## config.mk

```make
export PLATFORM = asap7
export DESIGN_NAME = gpr_wb_ctrl
export DESIGN_NICKNAME = d
export VERILOG_FILES = /design/src/rtl/gpr_wb_ctrl.sv
export SDC_FILE = /design/constraint.sdc
export NUM_CORES = 1
export LEC_CHECK = 0
export ABC_CLOCK_PERIOD_IN_PS = 620
export BUFFER_PORTS_ARGS = -buffer_cell BUFx2_ASAP7_75t_R
export CAP_MARGIN = 10
export CORE_UTILIZATION = 25
export CORNER = TC
export DETAILED_ROUTE_END_ITERATION = 10
export PLACE_DENSITY_LB_ADDON = 0.05
export SLEW_MARGIN = 20
export SYNTH_ARGS = -nofsm -noshare
export SYNTH_HDL_FRONTEND = slang
export SYNTH_SLANG_ARGS = --single-unit
```

## constraint.sdc

```tcl
# times in ps, capacitances in fF
create_clock -name clk -period 620 [get_ports clk]
set_clock_uncertainty 20 [all_clocks]
set_input_delay 31 -clock clk [delete_from_list [all_inputs] [get_ports clk]]
set_output_delay 31 -clock clk [all_outputs]
set_load 1 [all_outputs]
```

## src/rtl/gpr_wb_ctrl.sv

```systemverilog
// gpr_wb_ctrl: register-file write-back controller.
// Merges ALU results (strict priority) and buffered LSU results onto the single
// register-file write port. Tracks registers with outstanding long-latency writes.
// Optional performance counters are enabled by defining GPR_WB_PERF_CNT_EN.
module gpr_wb_ctrl #(
  parameter int unsigned WORD_WIDTH     = 32,
  parameter int unsigned GPR_ADDR_WIDTH = 5,
  parameter int unsigned GPR_NUM        = 32,
  parameter int unsigned LSU_FIFO_DEPTH = 2
) (
  input  logic                      clk,
  input  logic                      rst_n,
  input  logic                      iss_valid,
  input  logic                      iss_long,
  input  logic [GPR_ADDR_WIDTH-1:0] iss_rd,
  output logic                      iss_stall,
  input  logic [GPR_ADDR_WIDTH-1:0] chk_addr_0,
  input  logic [GPR_ADDR_WIDTH-1:0] chk_addr_1,
  output logic                      hazard_0,
  output logic                      hazard_1,
  input  logic                      alu_valid,
  input  logic [GPR_ADDR_WIDTH-1:0] alu_rd,
  input  logic [WORD_WIDTH-1:0]     alu_data,
  input  logic                      lsu_valid,
  output logic                      lsu_ready,
  input  logic [GPR_ADDR_WIDTH-1:0] lsu_rd,
  input  logic [WORD_WIDTH-1:0]     lsu_data,
  output logic                      we_n,
  output logic [GPR_ADDR_WIDTH-1:0] wr_addr,
  output logic [WORD_WIDTH-1:0]     wr_data,
  output logic [GPR_NUM-1:0]        busy_vec,
  output logic [31:0]               perf_wr_cnt,
  output logic [31:0]               perf_lsu_blk_cnt
);

  localparam int unsigned PTR_WIDTH = $clog2(LSU_FIFO_DEPTH);
  localparam int unsigned CNT_WIDTH = PTR_WIDTH + 1;

  logic [GPR_ADDR_WIDTH-1:0] fifo_rd   [LSU_FIFO_DEPTH];
  logic [WORD_WIDTH-1:0]     fifo_data [LSU_FIFO_DEPTH];
  logic [PTR_WIDTH-1:0]      wr_ptr;
  logic [PTR_WIDTH-1:0]      rd_ptr;
  logic [CNT_WIDTH-1:0]      count;
  logic                      fifo_full;
  logic                      fifo_empty;
  logic                      push;
  logic                      pop;
  logic                      sel_valid;
  logic                      sel_write;
  logic [GPR_ADDR_WIDTH-1:0] sel_rd;
  logic [WORD_WIDTH-1:0]     sel_data;
  logic [GPR_NUM-1:0]        set_mask;
  logic [GPR_NUM-1:0]        clr_mask;

  // Ready depends only on current occupancy; a same-cycle pop does not raise it.
  assign fifo_full  = (count == CNT_WIDTH'(LSU_FIFO_DEPTH));
  assign fifo_empty = (count == '0);
  assign lsu_ready  = !fifo_full;
  assign push       = lsu_valid && !fifo_full;
  assign pop        = !alu_valid && !fifo_empty;

  assign hazard_0  = busy_vec[chk_addr_0];
  assign hazard_1  = busy_vec[chk_addr_1];
  assign iss_stall = busy_vec[iss_rd];

  // Write-port arbitration: ALU first, else FIFO head; rd=0 consumes the slot silently.
  always_comb begin
    sel_valid = 1'b0;
    sel_rd    = '0;
    sel_data  = '0;
    if (alu_valid) begin
      sel_valid = 1'b1;
      sel_rd    = alu_rd;
      sel_data  = alu_data;
    end else if (!fifo_empty) begin
      sel_valid = 1'b1;
      sel_rd    = fifo_rd[rd_ptr];
      sel_data  = fifo_data[rd_ptr];
    end
    sel_write = sel_valid && (sel_rd != '0);
  end

  // Scoreboard set/clear masks; set is applied after clear so it wins.
  always_comb begin
    set_mask = '0;
    clr_mask = '0;
    if (iss_valid && iss_long && (iss_rd != '0)) begin
      set_mask = GPR_NUM'(1) << iss_rd;
    end
    if (pop) begin
      clr_mask = GPR_NUM'(1) << fifo_rd[rd_ptr];
    end
  end

  // Registered write port.
  always_ff @(posedge clk or negedge rst_n) begin
    if (!rst_n) begin
      we_n    <= 1'b1;
      wr_addr <= '0;
      wr_data <= '0;
    end else begin
      we_n <= !sel_write;
      if (sel_valid) begin
        wr_addr <= sel_rd;
        wr_data <= sel_data;
      end
    end
  end

  // Scoreboard register.
  always_ff @(posedge clk or negedge rst_n) begin
    if (!rst_n) begin
      busy_vec <= '0;
    end else begin
      busy_vec <= (busy_vec & ~clr_mask) | set_mask;
    end
  end

  // FIFO pointers and occupancy; pointers wrap naturally at the power-of-two depth.
  always_ff @(posedge clk or negedge rst_n) begin
    if (!rst_n) begin
      wr_ptr <= '0;
      rd_ptr <= '0;
      count  <= '0;
    end else begin
      if (push) begin
        wr_ptr <= wr_ptr + PTR_WIDTH'(1);
      end
      if (pop) begin
        rd_ptr <= rd_ptr + PTR_WIDTH'(1);
      end
      if (push && !pop) begin
        count <= count + CNT_WIDTH'(1);
      end else if (pop && !push) begin
        count <= count - CNT_WIDTH'(1);
      end
    end
  end

  // FIFO storage, no reset needed: entries are only read when counted valid.
  always_ff @(posedge clk) begin
    if (push) begin
      fifo_rd[wr_ptr]   <= lsu_rd;
      fifo_data[wr_ptr] <= lsu_data;
    end
  end

`ifdef GPR_WB_PERF_CNT_EN
  // Free-running event counters: real writes and ALU-blocked LSU cycles.
  always_ff @(posedge clk or negedge rst_n) begin
    if (!rst_n) begin
      perf_wr_cnt      <= '0;
      perf_lsu_blk_cnt <= '0;
    end else begin
      if (sel_write) begin
        perf_wr_cnt <= perf_wr_cnt + 32'd1;
      end
      if (alu_valid && !fifo_empty) begin
        perf_lsu_blk_cnt <= perf_lsu_blk_cnt + 32'd1;
      end
    end
  end
`else
  assign perf_wr_cnt      = '0;
  assign perf_lsu_blk_cnt = '0;
`endif

endmodule

```

==> run metrics <==
PostCTS Resize Cnt=0; Final Max Tran Viols=0; IO Pins=233; worst hold path class=input port to register; Clock transition at path regs=12 ps; Register-to-Register Path Depth=6; static leakage=119 nW; drt drc=0; worst skew pair latency=79 ps; gate count after technology mapping=951; CTS root buffer=BUFx8; Die Width=24.1 um; remaining antenna violation count=0; worst-path maximum fanout=74; Die Ht=24.1 um; # clock sinks=148; worst path cell trace=INVx2, OA21x2, AND2x4, NOR2x1, AO21x1, BUFx2; DR vias/cell=6.40; Nets=1537; post-CTS setup buffer count=0; post-synthesis xor/xnor area fraction=0.262%; Total Wirelength=3.71 mm; #FFs+latches synth=148; Area contributors post-synth=DFFASRHQNx1, DFFHQNx1, AO21x1; Max IR drop VDD=0.00344 V; effective utilization at floorplan=25.3%; Synth top area share=22.9%; Routed wire per std cell=2.29 um; final setup TNS=0 ps; CTS buffer count=17; row cnt=81; fillcell total=2592; hold buffer count at CTS=269; worst slew pin tran=206 ps; status=finished clean; # port buffers=168; Non-Filler Instances=1617; CP max stage cell=DFFASRHQNx1; worst stage delay on the critical path=133 ps; drt first-iter violations=206; ant diodes=0; Pre-antenna DRT Iters=3; Mean Syn Cell Area=0.129 um2; first-pass GRT wire length=5.55 mm; number of global-route vias before repair=9784; die area=582 um2; placed cell count=1298; Slew HR=35.5%; critical path required time=674 ps; post-synthesis cell type count=35; Setup crit end kind=register; area leader, netlist=DFFASRHQNx1; H-tree level count=4; synth warn=1; WS Path Type=register to register; P&R area growth vs syn=32.6%; RSZ-0062 raised after global routing=false; Core ar.=483 um2; final setup fails=0; GP Congestion=0.546; largest family of logic cells by synthesized area=compound AO/OA/AOI/OAI gates; Simple-Gate Fraction of Synth Area=17.2%; DR vias=10300; Worst Hold Depth=6; Cell Pwr Density=10400 nW/um2; GRT Util Overall=7.71%; share of layout cells above drive strength 1=43.2%; DP HPWL=2.66 mm; clock tree buffer depth=2; period utilization=68.9%; Achievable Freq=2340 MHz; post-synthesis sequential area ratio=40.6%; Synth Cell Area=122 um2; Worst Path Arrival=481 ps; crit path time final=427 ps; adder-cell share of the synthesized area=0%; pin count of the biggest net entering global routing=75; Hold Vio Cnt, Final=0; post-synthesis compound-gate area fraction=27.3%; CTS tree=built; Power Total=1.68 mW; gr ovfl total=0; max-cap viol count=0; sequential cell area=49.6 um2; Critical Path Source Type=register; footprint of the multi-input gates=54.8 um2
[cells by family (layout without fill, tap and decap cells)]
family / Yosys count / in the layout
xor+xnor: 2 / 2
flops: 148 / 148
simple gates: 235 / 235
buf+inv: 262 / 630
compound gates: 302 / 302
other cells: 2 / 138
[synth_stat cells]
cell	n
INVx1	134
AO21x1	114
BUFx2	94
DFFASRHQNx1	74
DFFHQNx1	74
OA211x2	73
NOR2x1	72
NAND2x1	66
AOI21x1	50
AND2x2	38
AO221x1	36
OR3x1	21
AND3x1	19
BUFx3	14
BUFx12f	10
AO32x1	9
AND4x1	8
BUFx6f	8
OA21x2	6
OR4x1	5
OAI21x1	4
AO21x2	3
OA31x2	3
AND2x4	2
AO222x2	2
INVx2	2
XNOR2x2	2
AND3x2	1
AND3x4	1
AND5x1	1
AO31x2	1
AOI211x1	1
OR5x1	1
TIEHIx1	1
TIELOx1	1
[worst max-delay path, delay by kind of cell (launching register included)]
kind,cells,cell delay (ps)
DFF,1,133
buffers and inverters,2,49
AOI/OAI and AO/OA,2,69
and+or+nand+nor,2,115
[per-layer routing]
layer  up-vias  routed length, um  track usage [%]
M3         472               1710             14.9
M7           -                  0                0
M5           0                147             2.53
M4         137                235             2.24
M1        3994                  -                -
M2        5739               1620             18.2
M6           0                  0                0
[power by group]
part           internal (mW)  switching, mW
Sequential             0.494          0.115
Clock                  0.229          0.127
Combinational          0.377          0.341
Total                   1.10          0.583
[area by class of cell]
cell class              instances  share of cell area, %
repair buffers                462                   20.9
well taps                     162                   2.91
tie cells                     138                   3.72
inverters                     136                   3.69
flip-flops and latches        148                   30.6
multi-input cells             539                   33.8
clock inverters                 6                  0.288
clock buffers                  26                   4.15
[registers in the layout, indices dropped and copies added, names as in the netlist]
signal,count
wr_data,32
wr_ptr,1
we_n,1
fifo_rd,10
rd_ptr,1
busy_vec,32
wr_addr,5
count,2
fifo_data,64
[per-stage QoR]
step	cell area, um2	hold slack (ps)	util [%]	setup slack [ps]
6_report	162	2.83	33.6	193
5_1_grt	162	1.65	33.6	171
4_1_cts	161	-40.3	33.3	200
3_5_place_dp	134	33.6	27.8	208
3_3_place_gp	134	33.3	27.8	208
2_1_floorplan	128	-15.7	-	352
[path summary, 6_finish.rpt]
path / slack, ps / end / startpoint
setup / recovery: 193 / fifo_data[1][16] / count[0]
hold / removal: 3 / fifo_rd[1][4] / lsu_rd[4]
setup reg to reg: 193 / fifo_data[1][16] / count[0]
hold reg to reg: 44 / busy_vec[0] / busy_vec[0]
max in group asynchronous: 508 / busy_vec[26] / rst_n
min in group asynchronous: 10 / busy_vec[1] / rst_n
[layout by cell type (no fill, tap or decap), drive strengths merged, types with 6 or more instances in the layout]
master / instances
NAND2: 66
BUF: 488
AO221: 36
AOI21: 50
DFFASRHQN: 74
OR3: 21
DFFHQN: 74
AO32: 9
OA211: 73
TIEHI: 74
AND4: 8
OA21: 6
AND2: 40
TIELO: 64
AO21: 117
NOR2: 72
AND3: 21
INV: 142
Note: power is estimated with default switching activity, not from simulation.
